### src/rtl/ln_pkg.sv
// Shared LayerNorm definitions: datapath widths and the row sequencer state set.
package ln_pkg;

  localparam int unsigned DATA_W = 8;  // signed activation width
  localparam int unsigned EX_W   = 9;  // signed mean width from the Ex unit

  typedef enum logic [2:0] {
    LOAD,
    START,
    FEED,
    WAIT,
    REPLAY
  } state_t;

endpackage

### src/rtl/ln_row_sequencer_if.sv
// Handshake bundle of the LayerNorm row sequencer.
//   s_*     : input sample stream (valid/ready, data, end-of-row marker)
//   o_ex_*  : drive to the mean unit; i_ex_* : done pulse and mean back from it
//   m_*     : replay stream of (x, mean) pairs; o_err : one-cycle error pulse
// master is the sequencer's view, slave is the surrounding environment.
interface ln_row_sequencer_if;
  import ln_pkg::*;

  logic              s_valid;
  logic              s_ready;
  logic [DATA_W-1:0] s_data;
  logic              s_last;

  logic              o_ex_valid;
  logic [DATA_W-1:0] o_ex_x;
  logic              i_ex_done;
  logic [EX_W-1:0]   i_ex_mean;

  logic              m_valid;
  logic              m_ready;
  logic [DATA_W-1:0] m_x;
  logic [EX_W-1:0]   m_mean;
  logic              m_last;

  logic              o_err;

  modport master (
    input  s_valid, s_data, s_last, i_ex_done, i_ex_mean, m_ready,
    output s_ready, o_ex_valid, o_ex_x, m_valid, m_x, m_mean, m_last, o_err
  );

  modport slave (
    output s_valid, s_data, s_last, i_ex_done, i_ex_mean, m_ready,
    input  s_ready, o_ex_valid, o_ex_x, m_valid, m_x, m_mean, m_last, o_err
  );

endinterface

### src/rtl/ln_row_buf.sv
// Row buffer: N x DATA_W register file, one synchronous write port and one
// combinational read port. Storage is not reset.
//   i_clk              : clock
//   we, waddr, wdata   : write port
//   raddr -> rdata     : combinational read port
module ln_row_buf
  import ln_pkg::*;
#(
  parameter  int unsigned N  = 8,
  localparam int unsigned AW = $clog2(N)
) (
  input  logic              i_clk,
  input  logic              we,
  input  logic [AW-1:0]     waddr,
  input  logic [DATA_W-1:0] wdata,
  input  logic [AW-1:0]     raddr,
  output logic [DATA_W-1:0] rdata
);

  logic [DATA_W-1:0] mem [N];

  always_ff @(posedge i_clk) begin
    if (we) mem[waddr] <= wdata;
  end

  assign rdata = mem[raddr];

endmodule

### src/rtl/ln_row_sequencer.sv
// LayerNorm mean-path row sequencer: buffers one row of N samples, frames it
// for the mean unit (priming beat + N beats), captures the mean and replays
// the row as (x, mean) pairs.
//   i_clk, i_rstn : clock, asynchronous active-low reset
//   bus (master)  : input stream, mean-unit drive/return, replay stream, o_err
module ln_row_sequencer
  import ln_pkg::*;
#(
  parameter int unsigned N       = 8,
  parameter int unsigned TIMEOUT = 15
) (
  input  logic                 i_clk,
  input  logic                 i_rstn,
  ln_row_sequencer_if.master   bus
);

  localparam int unsigned AW = $clog2(N);
  localparam int unsigned CW = $clog2(TIMEOUT + 1);

  state_t            state;
  logic [AW-1:0]     idx;
  logic [CW-1:0]     wait_cnt;
  logic [EX_W-1:0]   mean_q;

  logic              s_ready_q;
  logic              ex_valid_q;
  logic [DATA_W-1:0] ex_x_q;
  logic              m_valid_q;
  logic [DATA_W-1:0] m_x_q;
  logic              m_last_q;
  logic              err_q;

  logic              s_acc;
  logic              last_idx;
  logic [AW-1:0]     rd_addr;
  logic [DATA_W-1:0] rd_data;

  assign s_acc    = bus.s_valid & s_ready_q;
  assign last_idx = (idx == AW'(N - 1));

  // Outputs are registered, so the buffer is read one beat ahead of idx.
  assign rd_addr = ((state == FEED) || (state == REPLAY)) ? idx + AW'(1) : '0;

  ln_row_buf #(.N(N)) u_buf (
    .i_clk (i_clk),
    .we    (s_acc),
    .waddr (idx),
    .wdata (bus.s_data),
    .raddr (rd_addr),
    .rdata (rd_data)
  );

  // Sequencer FSM with registered outputs.
  always_ff @(posedge i_clk or negedge i_rstn) begin
    if (!i_rstn) begin
      state      <= LOAD;
      idx        <= '0;
      wait_cnt   <= '0;
      mean_q     <= '0;
      s_ready_q  <= 1'b1;
      ex_valid_q <= 1'b0;
      ex_x_q     <= '0;
      m_valid_q  <= 1'b0;
      m_x_q      <= '0;
      m_last_q   <= 1'b0;
      err_q      <= 1'b0;
    end else begin
      // A done pulse is only meaningful while waiting for the mean.
      err_q <= bus.i_ex_done && (state != WAIT);
      case (state)
        LOAD: begin
          if (s_acc) begin
            if (bus.s_last != last_idx) err_q <= 1'b1;
            if (last_idx) begin
              idx        <= '0;
              state      <= START;
              s_ready_q  <= 1'b0;
              ex_valid_q <= 1'b1;
              ex_x_q     <= '0;
            end else begin
              idx <= idx + AW'(1);
            end
          end
        end
        START: begin
          state  <= FEED;
          ex_x_q <= rd_data;
        end
        FEED: begin
          if (last_idx) begin
            idx        <= '0;
            state      <= WAIT;
            ex_valid_q <= 1'b0;
            ex_x_q     <= '0;
            wait_cnt   <= '0;
          end else begin
            idx    <= idx + AW'(1);
            ex_x_q <= rd_data;
          end
        end
        WAIT: begin
          if (bus.i_ex_done) begin
            mean_q    <= bus.i_ex_mean;
            state     <= REPLAY;
            m_valid_q <= 1'b1;
            m_x_q     <= rd_data;
            m_last_q  <= 1'b0;
          end else if (wait_cnt == CW'(TIMEOUT - 1)) begin
            // Abort: drop the row, the mean unit has long since gone idle.
            err_q     <= 1'b1;
            state     <= LOAD;
            s_ready_q <= 1'b1;
            idx       <= '0;
          end else begin
            wait_cnt <= wait_cnt + CW'(1);
          end
        end
        REPLAY: begin
          if (m_valid_q && bus.m_ready) begin
            if (last_idx) begin
              idx       <= '0;
              state     <= LOAD;
              s_ready_q <= 1'b1;
              m_valid_q <= 1'b0;
              m_x_q     <= '0;
              m_last_q  <= 1'b0;
            end else begin
              idx      <= idx + AW'(1);
              m_x_q    <= rd_data;
              m_last_q <= (idx == AW'(N - 2));
            end
          end
        end
        default: state <= LOAD;
      endcase
    end
  end

  assign bus.s_ready    = s_ready_q;
  assign bus.o_ex_valid = ex_valid_q;
  assign bus.o_ex_x     = ex_x_q;
  assign bus.m_valid    = m_valid_q;
  assign bus.m_x        = m_x_q;
  assign bus.m_mean     = mean_q;
  assign bus.m_last     = m_last_q;
  assign bus.o_err      = err_q;

endmodule

### src/flat_wrapper.sv
// flat-port wrapper written by rule: the top's interface ports become plain ports
module ln_row_sequencer_flat import ln_pkg::*;
#(
  parameter int unsigned N       = 8,
  parameter int unsigned TIMEOUT = 15
)
  (i_clk, i_rstn, bus_s_valid, bus_s_data, bus_s_last, bus_i_ex_done, bus_i_ex_mean, bus_m_ready, bus_s_ready, bus_o_ex_valid, bus_o_ex_x, bus_m_valid, bus_m_x, bus_m_mean, bus_m_last, bus_o_err);
  ln_row_sequencer_if bus_i ();
  input  logic i_clk;
  input  logic i_rstn;
  input wire logic [$bits(bus_i.s_valid)-1:0] bus_s_valid;
  input wire logic [$bits(bus_i.s_data)-1:0] bus_s_data;
  input wire logic [$bits(bus_i.s_last)-1:0] bus_s_last;
  input wire logic [$bits(bus_i.i_ex_done)-1:0] bus_i_ex_done;
  input wire logic [$bits(bus_i.i_ex_mean)-1:0] bus_i_ex_mean;
  input wire logic [$bits(bus_i.m_ready)-1:0] bus_m_ready;
  output wire logic [$bits(bus_i.s_ready)-1:0] bus_s_ready;
  output wire logic [$bits(bus_i.o_ex_valid)-1:0] bus_o_ex_valid;
  output wire logic [$bits(bus_i.o_ex_x)-1:0] bus_o_ex_x;
  output wire logic [$bits(bus_i.m_valid)-1:0] bus_m_valid;
  output wire logic [$bits(bus_i.m_x)-1:0] bus_m_x;
  output wire logic [$bits(bus_i.m_mean)-1:0] bus_m_mean;
  output wire logic [$bits(bus_i.m_last)-1:0] bus_m_last;
  output wire logic [$bits(bus_i.o_err)-1:0] bus_o_err;
  assign bus_i.s_valid = bus_s_valid;
  assign bus_i.s_data = bus_s_data;
  assign bus_i.s_last = bus_s_last;
  assign bus_i.i_ex_done = bus_i_ex_done;
  assign bus_i.i_ex_mean = bus_i_ex_mean;
  assign bus_i.m_ready = bus_m_ready;
  assign bus_s_ready = bus_i.s_ready;
  assign bus_o_ex_valid = bus_i.o_ex_valid;
  assign bus_o_ex_x = bus_i.o_ex_x;
  assign bus_m_valid = bus_i.m_valid;
  assign bus_m_x = bus_i.m_x;
  assign bus_m_mean = bus_i.m_mean;
  assign bus_m_last = bus_i.m_last;
  assign bus_o_err = bus_i.o_err;
  ln_row_sequencer #(.N(N), .TIMEOUT(TIMEOUT)) u_core (.i_clk(i_clk), .i_rstn(i_rstn), .bus(bus_i));
endmodule
### config.mk
export PLATFORM = ihp-sg13g2
export DESIGN_NAME = ln_row_sequencer_flat
export DESIGN_NICKNAME = d
export VERILOG_FILES = /design/src/rtl/ln_pkg.sv /design/src/rtl/ln_row_sequencer_if.sv /design/src/rtl/ln_row_buf.sv /design/src/rtl/ln_row_sequencer.sv /design/src/flat_wrapper.sv
export SDC_FILE = /design/constraint.sdc
export NUM_CORES = 1
export LEC_CHECK = 0
export ABC_CLOCK_PERIOD_IN_PS = 1610
export BUFFER_PORTS_ARGS = -buffer_cell sg13g2_buf_2
export CORE_MARGIN = 20
export CORE_UTILIZATION = 50
export CTS_BUF_LIST = sg13g2_buf_2
export CTS_CLUSTER_DIAMETER = 30
export CTS_CLUSTER_SIZE = 7
export DETAILED_ROUTE_END_ITERATION = 10
export PLACE_DENSITY = 0.7
export SYNTH_ARGS = -nofsm -noshare
export SYNTH_HDL_FRONTEND = slang
export SYNTH_HIERARCHICAL = 1
export SYNTH_SLANG_ARGS = --single-unit
### constraint.sdc
create_clock -name i_clk -period 1.61 [get_ports i_clk]
set_input_delay 0.322 -clock i_clk [delete_from_list [all_inputs] [get_ports i_clk]]
set_output_delay 0.322 -clock i_clk [all_outputs]
set_load 0.1 [all_outputs]
* Word level (Yosys, flattened, before mapping)
Memory sizes are Yosys's and may differ from the RTL's.
Cells that the tools add are included.
W data, S select, Z words.
** Word-level totals
- Input port bits :: 23
- Memories kept :: 1
- Bits in writable memories :: 64
- Logic and storage cells :: 101
- ROM bits :: 0
- Latch bits :: 0
- Register bits after elaboration :: 40
** Memory list
- u_core.u_buf.mem :: words 8, bits a word 8, rd ports 1, clocked after memory_dff 0, write ports 1, RTL line ln_row_buf.sv:20 : logic [DATA_W-1:0] mem [N];
** Cells by class
- Bitwise operators :: 1
- Eq/ne operators :: 19
- $lt $le $gt $ge :: 0
- Reduce and logical (&&, ||, !) cells :: 19
- Muxes and demuxes :: 48
- Shifts and indexed selects :: 0
- Multiply operators :: 0
- Add/subtract/negate cells :: 2
- Div/mod/pow operators :: 0
** Operators by type and width (count)
- $mux W8 :: 5
- $mux W3 :: 12
- $pmux W8 S3 :: 1
- $mux W1 :: 18
- $pmux W8 S2 :: 1
- $pmux W3 S5 :: 1
- $mux W4 :: 3
- $pmux W3 S4 :: 1
- $reduce_and A4 Y1 :: 3
- $ne A2 B1 Y1 const B :: 5
- $eq A3 B3 Y1 const B :: 3
- $ne A2 B2 Y1 const B :: 4
- $pmux W1 S2 :: 4
- $pmux W4 S2 :: 1
- $reduce_and A7 Y1 :: 1
- $eq A3 B2 Y1 const B :: 2
- $ne A3 B2 Y1 const B :: 2
- $reduce_and A3 Y1 :: 2
- $reduce_and A6 Y1 :: 1
- $reduce_bool A2 Y1 :: 3
- $reduce_bool A3 Y1 :: 2
- $reduce_and A5 Y1 :: 1
- $add A4 B1 Y4 const B :: 1
- $eq A4 B4 Y1 const B :: 1
- 10 further kinds :: 11

* Depth between registers and ports, before layout
Gate-level depths: netlist of the first run.
An unclocked memory read counts as a cell.
- Word-level depth :: 7
- Depth in mapped cells :: 11
- Gate-level depth less buffers :: 8

* By module
Netlist of the first run, hierarchy kept.
** Modules (own cells, without submodules)
- ln_row_buf :: cells an instance 175, instances 1, area each 5370.6 um2, seq. area each 3135.3 um2
- ln_row_sequencer :: cells an instance 209, instances 1, area each 3599.7 um2, seq. area each 1959.6 um2

* Worst setup path before layout of the first run
No wires, ideal clock.
- Path type :: register -> register
- Start point :: register u_core.state[2]
- End point :: register u_core.ex_x_q[0], in the netlist u_core/bus.o_ex_x[0]
- Arrival time :: 1.253 ns
- Data required time :: 1.491 ns
- Period minus slack after synthesis :: 1.372 ns
- Library setup time :: 0.119 ns
- Buffers on the path :: 3
- Slack :: 0.238 ns
- Stages on the path, launching flop included :: 10
- Cells stage by stage :: dfrbpq_1 buf_1 nand2_1 a21oi_1 and2_1 buf_8 buf_16 mux4_1 mux2_1 a21o_1
** Between the ends
- Longest elaborated chain between the ends :: 6
- Elaborated cells on any way between the ends :: 13
- Classes of those cells :: 5 x eq/ne; 3 x mux; 4 x reduce/logical; 1 x memory
** RTL lines
- from (decl) :: RTL line ln_row_sequencer.sv:20 : state_t state;
- from (signal assigned) :: RTL line ln_row_sequencer.sv:56 : state <= LOAD;
- from (signal assigned) :: RTL line ln_row_sequencer.sv:76 : state <= START;
- from (signal assigned) :: RTL line ln_row_sequencer.sv:86 : state <= FEED;
- $eq A3 B2 Y1 or $eq A3 B3 Y1 (tied branches) :: RTL line ln_row_sequencer.sv:42 : assign rd_addr = ((state == FEED) || (state == REPLAY)) ? idx + AW'(1) : '0;
- $logic_or A1 B1 Y1 (*) :: RTL line ln_row_sequencer.sv:42
- $mux W3 (*) :: RTL line ln_row_sequencer.sv:42
- via u_core.rd_addr[2] :: RTL line ln_row_sequencer.sv:35 : logic [AW-1:0] rd_addr;
- $mem_v2 Z8 W8 (*)
- via u_core.rd_data[0] :: RTL line ln_row_sequencer.sv:36 : logic [DATA_W-1:0] rd_data;
- $mux W8 :: RTL line ln_row_sequencer.sv:90 : if (last_idx) begin
- $pmux W8 S3 (*) :: RTL line ln_row_sequencer.sv:70 : case (state)
- to (signal assigned) :: RTL line ln_row_sequencer.sv:87 : ex_x_q <= rd_data;
- to (signal assigned) :: RTL line ln_row_sequencer.sv:98 : ex_x_q <= rd_data;
- to (decl) :: RTL line ln_row_sequencer.sv:27 : logic [DATA_W-1:0] ex_x_q;
Mark *: on every way through the listed nets, which the timed path passes. The rest lies on a longest branch.
A chain may end at the register's enable or synchronous reset.

* Worst setup path in the final report of the first run
- Start point :: register u_core.idx[0]
- End point :: register u_core.ex_x_q[5], in the netlist u_core/bus.o_ex_x[5]
** Between the ends
- Longest elaborated chain between the ends :: 5
- Elaborated cells on any way between the ends :: 8
- Classes of those cells :: 1 x add/sub; 2 x eq/ne; 3 x mux; 1 x reduce/logical; 1 x memory
** RTL lines
- from (decl) :: RTL line ln_row_sequencer.sv:21 : logic [AW-1:0] idx;
- from (signal assigned) :: RTL line ln_row_sequencer.sv:81 : idx <= idx + AW'(1);
- from (signal assigned) :: RTL line ln_row_sequencer.sv:97 : idx <= idx + AW'(1);
- from (signal assigned) :: RTL line ln_row_sequencer.sv:128 : idx <= idx + AW'(1);
- $add A3 B1 Y3 (*) :: RTL line ln_row_sequencer.sv:42
- $mux W3 (*) :: RTL line ln_row_sequencer.sv:42
- via u_core.rd_addr[1] :: RTL line ln_row_sequencer.sv:35
- $mem_v2 Z8 W8 (*)
- via u_core.rd_data[5] :: RTL line ln_row_sequencer.sv:36
- $mux W8 :: RTL line ln_row_sequencer.sv:90
- $pmux W8 S3 (*) :: RTL line ln_row_sequencer.sv:70
Marked as above.

==> run metrics, run 1 <==
CTS H-tree lvls 4; final setup fails 0; Hold Slack 0.160 ns; CTS clk-pin slew, worst paths 0.08 ns; critical path class reg -> reg; antenna-violating nets left 0; drc violations 0; drt via density 6.07; Nets 560; Well Taps 0; Initial Util 52.3%; Die H 174 um; hold buffers post-CTS 0; Hold Fails Final Rpt 0; pwr dens 1090 nW/um^2; Chip Width 174 um; vias in the first global route 3507; P_leak 491 nW; largest net degree at the start of global routing 17; synth warn 5; Area growth syn-to-layout 13.2%; Critical Path Sink u_core/bus.o_ex_x[5]; Critical Path End Type flip-flop; CTS Root Cell buf_2; cts bufs inserted 17; Detail Placement HPWL 11.5 mm; Vias 3294; CP Launch Type flip-flop; WP data arrival 1.69 ns; worst reg2reg startpoint u_core/idx[0]; Max rail drop VDD 6480 uV; Clock Skews 0.00956 ns; reg2reg end u_core/bus.o_ex_x[5]; RSZ-0062 raised after global routing false; CP Max Fanout 8; grt ovf 0; first-pass GRT wire length 23.8 mm; share of cells above drive strength 1 16.9%; slew of the pin with the lowest slew margin 0.345 ns; Seq pwr share 50.0%; Worst-Skew Late Latency 0.35 ns; sequential-to-total area share from yosys stat 56.8%; GRT Util Overall 6.91%; setup TNS 0 ns; die area 30300 um^2; Max Slew Vio Count 0; final WL 15.2 mm; Max Cap Viol 0; period utilization 90.6%; core area 17100 um^2; utilization after layout 59.2%; max-fanout violation count 1; Post-Place Setup Slack 0.105 ns; initial antenna violation count 0; Net Sw Power 3.57 mW; Pre-Repair DR Iteration Count 4; Top Ports 53; initial drt markers 112; synthesized area 8970 um^2; worst min path class in -> reg; Register-to-Register Path Depth 7; Final Wtd Congestion 0.580; Worst Path Required 1.85 ns; post-CTS setup buffers 0; Routed wire per std cell 28.0 um; Logic pwr share 43.1%; Yosys reg bits 104; Top FF cell, synth dfrbpq_1; Post-Syn Area per Cell 23.4 um^2; I/O Buffers 52; failing checks fanout limit; clk buf depth 2; Clock Sinks 104; worst reg2reg setup slack 0.15 ns; switch share 32.1%; Diodes inserted 0; Slew headroom 86.2%; max frequency 686 MHz; Post-Syn Instances 384; part of the power in the clock network 6.9%; CTS tree done; row cnt 34; Pint 7.53 mW; min cycle time layout 1.46 ns; synth unique cells 35; final worst setup slack 0.152 ns; status complete, but fails checks; Critical path origin u_core/idx[0]
## layer usage
metal,up-vias,share of wire (%),global-route usage [%],wire length (um)
Metal5,-,0.046,0,7
Metal4,2,1.8,0,275
Metal3,51,47,11.3,7150
Metal2,1532,51,16.9,7800
Metal1,1709,-,-,-
## worst max-delay path, cell delays in order (launching register included)
cell	delay [ns]
dfrbpq_1	0.20
buf_1	0.13
xor2_1	0.14
and2_1	0.15
buf_1	0.24
mux4_1	0.20
mux2_1	0.16
a21o_1	0.12
## power by group through the flow
stage	registers (mW)	clock network, mW	logic [mW]
6_report	5.55	0.763	4.79
5_1_grt	5.63	0.879	5.10
4_1_cts	5.56	0.791	4.81
3_5_place_dp	5.64	0	4.78
3_3_place_gp	5.61	0	4.69
2_1_floorplan	6.53	0	3.00
## state kept, by name, indices dropped and copies added (netlist names)
name                   cells
u_core/bus.o_err           1
u_core/wait_cnt            4
u_core/bus.m_mean          9
u_core/bus.o_ex_valid      1
u_core/u_buf/mem          64
u_core/bus.m_last          1
u_core/bus.m_valid         1
u_core/bus.m_x             8
u_core/state               3
u_core/idx                 3
u_core/bus.o_ex_x          8
u_core/bus.s_ready         1
## area by class of cell
cell class	count	area [um^2]
Fill cell	875	6990
Sequential cell	104	5090
Multi-Input combinational cell	242	3490
Timing Repair Buffer	90	809
Tie cell	64	464
Clock buffer	17	154
Inverter	18	98.0
Clock inverter	8	43.5
## cell usage in the layout (no fill, tap or decap)
| master | count |
|---|---|
| dfrbpq_1 | 104 |
| mux2_1 | 83 |
| buf_2 | 76 |
| tiehi | 64 |
| buf_1 | 28 |
| inv_1 | 26 |
| o21ai_1 | 24 |
| nand2_1 | 21 |
| a21oi_1 | 18 |
| nand3_1 | 17 |
| mux4_1 | 16 |
| a21o_1 | 9 |
| and2_1 | 7 |
| nand2b_1 | 6 |
| nor3_1 | 6 |
| nor2_2 | 6 |
| nor2_1 | 4 |
| nand2b_2 | 4 |
| buf_8 | 3 |
| xnor2_1 | 2 |
| nor2b_1 | 2 |
| or2_1 | 2 |
| nor4_1 | 2 |
| and3_1 | 2 |
| a22oi_1 | 2 |
| xor2_1 | 1 |
| and2_2 | 1 |
| or3_1 | 1 |
| nand3b_1 | 1 |
| and4_1 | 1 |
| nand4_1 | 1 |
| or4_1 | 1 |
| a21oi_2 | 1 |
| nand2_2 | 1 |
## worst min-delay path by stage
stage                        from                    to  depth (start not counted)
2_1_floorplan  u_core/bus.s_ready    u_core/bus.s_ready                          2
3_3_place_gp    u_core/bus.m_x[0]     u_core/bus.m_x[0]                          2
3_5_place_dp    u_core/bus.m_x[6]     u_core/bus.m_x[6]                          2
4_1_cts          bus_i_ex_mean[6]  u_core/bus.m_mean[6]                          2
5_1_grt          bus_i_ex_mean[1]  u_core/bus.m_mean[1]                          2
6_report         bus_i_ex_mean[6]  u_core/bus.m_mean[6]                          2
## synthesized netlist by cell type (2+ instances only)
cell	n	share of area [%]
dfrbpq_1	104	57
mux2_1	83	17
o21ai_1	24	2.4
nand2_1	21	1.7
a21oi_1	18	1.8
inv_1	18	1.1
nand3_1	17	1.7
mux4_1	16	6.8
a21o_1	9	1.3
and2_1	8	0.81
nand2b_1	6	0.61
nor2_2	6	0.73
nor3_1	6	0.61
buf_1	5	0.40
buf_2	5	0.51
buf_4	4	0.65
buf_8	4	1.1
nand2b_2	4	0.65
nor2_1	4	0.32
a22oi_1	2	0.24
and3_1	2	0.28
nor2b_1	2	0.20
nor4_1	2	0.24
or2_1	2	0.20
xnor2_1	2	0.32
## through the flow
stage          std cells  total power, mW  area (um^2)
3_3_place_gp         518             10.3         9960
4_1_cts              543             11.2        10200
3_5_place_dp         518             10.4         9960
6_report             543             11.1        10200
5_1_grt              543             11.6        10200
2_1_floorplan        447             9.53         9430
## cell families after synthesis
kind of cell           count (synthesis)  synth area share (%)
buffers and inverters                 37                  4.21
multiplexers                          99                  23.6
other                                  1                0.0809
AND/OR/NAND/NOR                       86                  8.92
AO/OA/AOI/OAI                         54                  5.93
flip-flops                           104                  56.8
XOR/XNOR                               3                 0.485
## timing repair
action / CTS / global route
hold endpoints to repair: 0 / 0
resized for setup: 0 / 1
endpoints found under the setup margin: 0 / 8
(Power assumes the default switching activity.)
==> inputs of run 2 (changes only) <==
Settings changed: BUFFER_PORTS_ARGS -buffer_cell sg13g2_buf_2 to -buffer_cell sg13g2_buf_1, CAP_MARGIN set to 10, SLEW_MARGIN set to 20.
==> run metrics, run 2 (synthesized netlist as in run 1, its figures left out) <==
drt via density 6.04 (-0.36%); Critical Path End Type flip-flop; Post-DP Area 9800 um^2 (-1.6%); worst reg2reg startpoint u_core/state[1]; hold path endpoint u_core/bus.m_mean[4]; Clock Sinks 104 (unchanged); reg2reg end u_core/bus.o_ex_x[2]; failing checks fanout limit; commonest non-fill, non-tap cell in the layout dfrbpq_1; Initial Util 52.3% (unchanged); switch share 32.2% (+0.10 points); worst reg2reg setup slack 0.17 ns (about the same); I/O Buffers 52 (unchanged); Hold Slack 0.165 ns (+0.00465 ns); Final Wtd Congestion 0.585 (+1.0%); WL Metal3 7.20 mm (+0.76%); CP Max Fanout 8 (unchanged); worst min path class in -> reg; slew of the pin with the lowest slew margin 0.470 ns (+0.125 ns); critical path class reg -> reg; post-route cell area 10000 um^2 (-1.6%); row cnt 34 (unchanged); CTS Root Cell buf_2; initial antenna violation count 0 (unchanged); min cycle time layout 1.44 ns (-0.0132 ns); Max Cap Viol 0 (unchanged); CTS H-tree lvls 4 (unchanged); Max rail drop VDD 8750 uV (+35%); utilization after layout 58.3% (-0.92 points); clk buf depth 2 (unchanged); max-fanout violation count 1 (unchanged); highest-count cells in the layout ignoring fill and taps dfrbpq_1 (104), mux2_1 (83), buf_1 (79), tiehi (64), inv_1 (26); Worst-Skew Late Latency 0.35 ns (about the same); WP data arrival 1.68 ns (about the same); Net Sw Power 3.52 mW (-1.3%); status complete, but fails checks; Die H 174 um (unchanged); Hold Fails Final Rpt 0 (unchanged); core area 17100 um^2 (unchanged); part of the power in the clock network 6.9% (about the same); max frequency 692 MHz (+0.92%); Routed wire per std cell 27.4 um (-2.3%); post-CTS setup buffers 0 (unchanged); Well Taps 0 (unchanged); Detail Placement HPWL 11.2 mm (-2.5%); P_leak 497 nW (+1.3%); period utilization 89.7% (-0.82 points); first-pass GRT wire length 23.3 mm (-2.1%); Metal4 wire len 136 um (-51%); antenna-violating nets left 0 (unchanged); Seq pwr share 51.0% (+1.0 points); CTS clk-pin slew, worst paths 0.09 ns (about the same); final WL 14.7 mm (-3.2%); Diodes inserted 0 (unchanged); Area growth syn-to-layout 11.5%; Worst Path Required 1.84 ns (about the same); pwr dens 1090 nW/um^2 (about the same); Post-Place Setup Slack 0.206 ns (+0.101 ns); CTS resizes 0 (unchanged); die area 30300 um^2 (unchanged); Register-to-Register Path Depth 8 (+1); cts bufs inserted 17 (unchanged); drc violations 0 (unchanged); CTS tree done; Vias 3252 (-1.3%); RSZ-0062 raised after global routing false; Slew headroom 81.3% (-5.0 points); CP Launch Type flip-flop; share of cells above drive strength 1 6.51% (-10 points); Pint 7.40 mW (-1.8%); Max Slew Vio Count 0 (unchanged); final setup fails 0 (unchanged); Min-Delay Startpoint bus_i_ex_mean[4]; grt ovf 0 (unchanged); initial drt markers 143 (+28%); Metal2 wire length 7.40 mm (-5.1%); Clock Skews 0.0109 ns (+0.00139 ns); vias in the first global route 3475 (-0.91%); Worst Hold Depth 2 (unchanged); Top Ports 53 (unchanged); Chip Width 174 um (unchanged); Nets 555 (-0.89%); Pre-Repair DR Iteration Count 4 (unchanged); setup TNS 0 ns (unchanged); max reg flops 64 (unchanged); largest net degree at the start of global routing 17 (unchanged); hold buffers post-CTS 0 (unchanged); Largest Register u_core/u_buf/mem; final worst setup slack 0.165 ns (+0.0132 ns); Logic pwr share 42.1% (-1.0 points); GRT Util Overall 6.74% (-0.17 points)
[run 2: changes by cell type in the layout (fill, tap and decap cells not counted)]
cell / change
buf_4: +2
buf_2: -56
buf_8: -2
and2_2: -1
buf_1: +51
and2_1: +1
[run 2: layer usage]
layer,share of wire [%],global-route usage (%),up-vias
Metal2,50,15.8,1509
Metal5,0,0,-
Metal4,0.92,0,0
Metal1,-,-,1706
Metal3,49,11.6,37
[run 2: final cells by class]
class,instances,area [um^2]
clock inverters,8,43.5
multi-input cells,242,3490
tie cells,64,464
clock buffers,17,154
repair buffers,85,653
flip-flops and latches,104,5090
fillers,878,7150
inverters,18,98.0
[run 2: how the worst max path moves through the flow]
stage | startpoint | endpoint | cells after the start
floorplan | u_core/state[2] | u_core/bus.o_ex_x[0] | 9
global placement | u_core/idx[0] | u_core/bus.o_ex_x[4] | 7
detailed placement | u_core/state[1] | u_core/bus.o_ex_x[2] | 8
CTS | u_core/state[1] | u_core/bus.o_ex_x[2] | 8
global route | u_core/state[1] | u_core/bus.m_x[2] | 9
finish | u_core/state[1] | u_core/bus.o_ex_x[2] | 8
[run 2: power by group through the flow]
stage / clock [mW] / sequential [mW] / combinational (mW)
2_1_floorplan: 0 / 6.53 / 3.00
3_3_place_gp: 0 / 5.65 / 4.52
3_5_place_dp: 0 / 5.66 / 4.58
4_1_cts: 0.779 / 5.57 / 4.62
5_1_grt: 0.869 / 5.65 / 4.90
6_report: 0.757 / 5.57 / 4.59
[run 2: stage by stage]
stage	total power, mW	instances
after floorplan	9.53	447
final	10.9	538
after global routing	11.4	538
after global placement	10.2	513
after detailed placement	10.2	513
after CTS	11.0	538
[run 2: critical path, stage by stage (launching register included)]
cell and delay [ns]:
dfrbpq_1 0.21, inv_1 0.09, nand2_1 0.07, a21oi_1 0.12, and2_1 0.15, buf_4 0.18, mux4_1 0.26, mux2_1 0.15
a21o_1 0.11
==> inputs of run 3 (changes only) <==
--- a/config.mk
+++ b/config.mk
@@ -10,11 +10,11 @@
 export CAP_MARGIN = 10
 export CORE_MARGIN = 20
-export CORE_UTILIZATION = 50
+export CORE_UTILIZATION = 35
 export CTS_BUF_LIST = sg13g2_buf_2
 export CTS_CLUSTER_DIAMETER = 30
 export CTS_CLUSTER_SIZE = 7
 export DETAILED_ROUTE_END_ITERATION = 10
-export PLACE_DENSITY = 0.7
-export SLEW_MARGIN = 20
+export PLACE_DENSITY = 0.51
+export SLEW_MARGIN = 5
 export SYNTH_ARGS = -nofsm -noshare
 export SYNTH_HDL_FRONTEND = slang
==> constraint.sdc (replaced) <==
create_clock -name i_clk -period 1.61 [get_ports i_clk]
set_input_delay 0.161 -clock i_clk [delete_from_list [all_inputs] [get_ports i_clk]]
set_output_delay 0.161 -clock i_clk [all_outputs]
set_load 0.1 [all_outputs]
==> run metrics, run 3 (synthesized netlist as in run 1, its figures left out) <==
Worst Path Required 1.85 ns (about the same); P_leak 957 nW (+92%); CP Launch Type flip-flop; Logic pwr share 42.2% (about the same); largest net degree at the start of global routing 17 (unchanged); CTS clk-pin slew, worst paths 0.09 ns (about the same); part of the power in the clock network 7.0% (about the same); slew of the pin with the lowest slew margin 0.434 ns (-0.0360 ns); GRT Util Overall 5.35% (-1.4 points); Critical Path End Type flip-flop; antenna-violating nets left 0 (unchanged); Area growth syn-to-layout 13.5%; switch share 32.0% (-0.19 points); post-CTS setup buffers 0 (unchanged); drc violations 0 (unchanged); initial drt markers 120 (-16%); Die H 200 um (+15%); cts bufs inserted 17 (unchanged); Hold Fails Final Rpt 0 (unchanged); clk buf depth 2 (unchanged); highest-count cells in the layout ignoring fill and taps dfrbpq_1 (104), mux2_1 (83), buf_1 (79), tiehi (64); worst min path class in -> reg; final WL 15.6 mm (+6.2%); Initial Util 36.2% (-16 points); min cycle time layout 1.45 ns (+0.00135 ns); Nets 569 (+2.5%); share of cells above drive strength 1 7.25% (+0.74 points); max-fanout violation count 1 (unchanged); Slew headroom 82.7% (+1.4 points); vias in the first global route 3484 (+0.26%); CTS tree done; Pre-Repair DR Iteration Count 4 (unchanged); Max rail drop VDD 18300 uV (+110%); grt ovf 0 (unchanged); Tot Pwr 11.0 mW (+0.27%); commonest non-fill, non-tap cell in the layout dfrbpq_1; Top Ports 53 (unchanged); CTS H-tree lvls 4 (unchanged); CP Max Fanout 8 (unchanged); Hold Slack 0.0824 ns (-0.0821 ns); Max Slew Vio Count 0 (unchanged); Max Cap Viol 0 (unchanged); failing checks fanout limit; CTS Root Cell buf_2; pwr dens 1080 nW/um^2 (-1.5%); Clock Skews 0.0120 ns (+0.00104 ns); setup TNS 0 ns (unchanged); Net Sw Power 3.51 mW (-0.33%); RSZ-0062 raised after global routing false; I/O Buffers 52 (unchanged); Chip Width 200 um (+15%); Pint 7.44 mW (+0.55%); max frequency 692 MHz (about the same); drt via density 5.85 (-3.2%); initial antenna violation count 0 (unchanged); Seq pwr share 50.7% (-0.3 points); Fill cells 1518 (+73%); status complete, but fails checks; Vias 3229 (-0.71%); max reg flops 64 (unchanged); Detail Placement HPWL 11.6 mm (+3.0%); row cnt 41 (+21%); core area 24800 um^2 (+44%); CTS resizes 0 (unchanged); Routed wire per std cell 28.3 um (+3.5%); critical path class reg -> reg; Worst-Skew Late Latency 0.35 ns (about the same); die area 40000 um^2 (+32%); Well Taps 0 (unchanged); hold buffers post-CTS 9 (+9); Diodes inserted 0 (unchanged); Largest Register u_core/u_buf/mem; first-pass GRT wire length 24.0 mm (+2.8%); period utilization 89.8% (about the same); WP data arrival 1.69 ns (about the same); Clock Sinks 104 (unchanged); Final Wtd Congestion 0.466 (-20%); final setup fails 0 (unchanged)
run 3: cell count changes in the layout (fill, tap and decap cells not counted), sizes merged:
cell,previous run,this run
buf,102,107
dlygate4sd3,0,9
run 3: worst max-delay path, stage by stage, from the launching register on:
cell      delay (ns)
dfrbpq_1        0.26
nand2b_1        0.12
a21oi_1         0.13
and2_1          0.13
buf_4           0.17
mux4_1          0.25
mux2_1          0.16
a21o_1          0.12
run 3: worst paths after layout:
kind / startpoint / endpoint / slack, ns / cells after the start
hold reg to reg: u_core/bus.m_x[0] / u_core/bus.m_x[0] / 0.30 / 2
min in group asynchronous: i_rstn / u_core/bus.o_ex_x[0] / 0.14 / 1
max in group asynchronous: i_rstn / u_core/bus.m_x[1] / 1.07 / 3
setup / recovery: u_core/state[2] / u_core/bus.o_ex_x[1] / 0.16 / 7
setup reg to reg: u_core/state[2] / u_core/bus.o_ex_x[1] / 0.16 / 7
hold / removal: bus_i_ex_done / u_core/wait_cnt[3] / 0.08 / 3
run 3: final cells by class:
type	instances	area [um^2]	share of cell area (%)
clock inverters	8	43.5	0.428
multi-input cells	242	3490	34.3
clock buffers	17	154	1.52
repair buffers	99	831	8.17
flip-flops and latches	104	5090	50.1
inverters	18	98.0	0.963
tie cells	64	464	4.56
run 3: metal layers:
layer	track usage [%]	routed length (um)
Metal5	0	0
Metal4	0	152
Metal3	9.13	7550
Metal2	12.6	7940
run 3: per-stage QoR:
stage,worst slack (ns),utilization [%],cell area [um^2],std cells
floorplan,0.238,-,9430,447
global placement,0.192,39.7,9830,518
detailed placement,0.162,39.7,9830,518
CTS,0.140,41.1,10200,552
global route,0.0487,41.1,10200,552
finish,0.164,41.1,10200,552
run 3: power groups by stage:
stage               Sequential (mW)  Clock [mW]  Combinational [mW]
CTS                            5.57       0.813                4.69
floorplan                      6.53           0                3.00
global placement               5.66           0                4.61
finish                         5.56       0.769                4.63
detailed placement             5.66           0                4.65
global route                   5.64       0.892                4.99
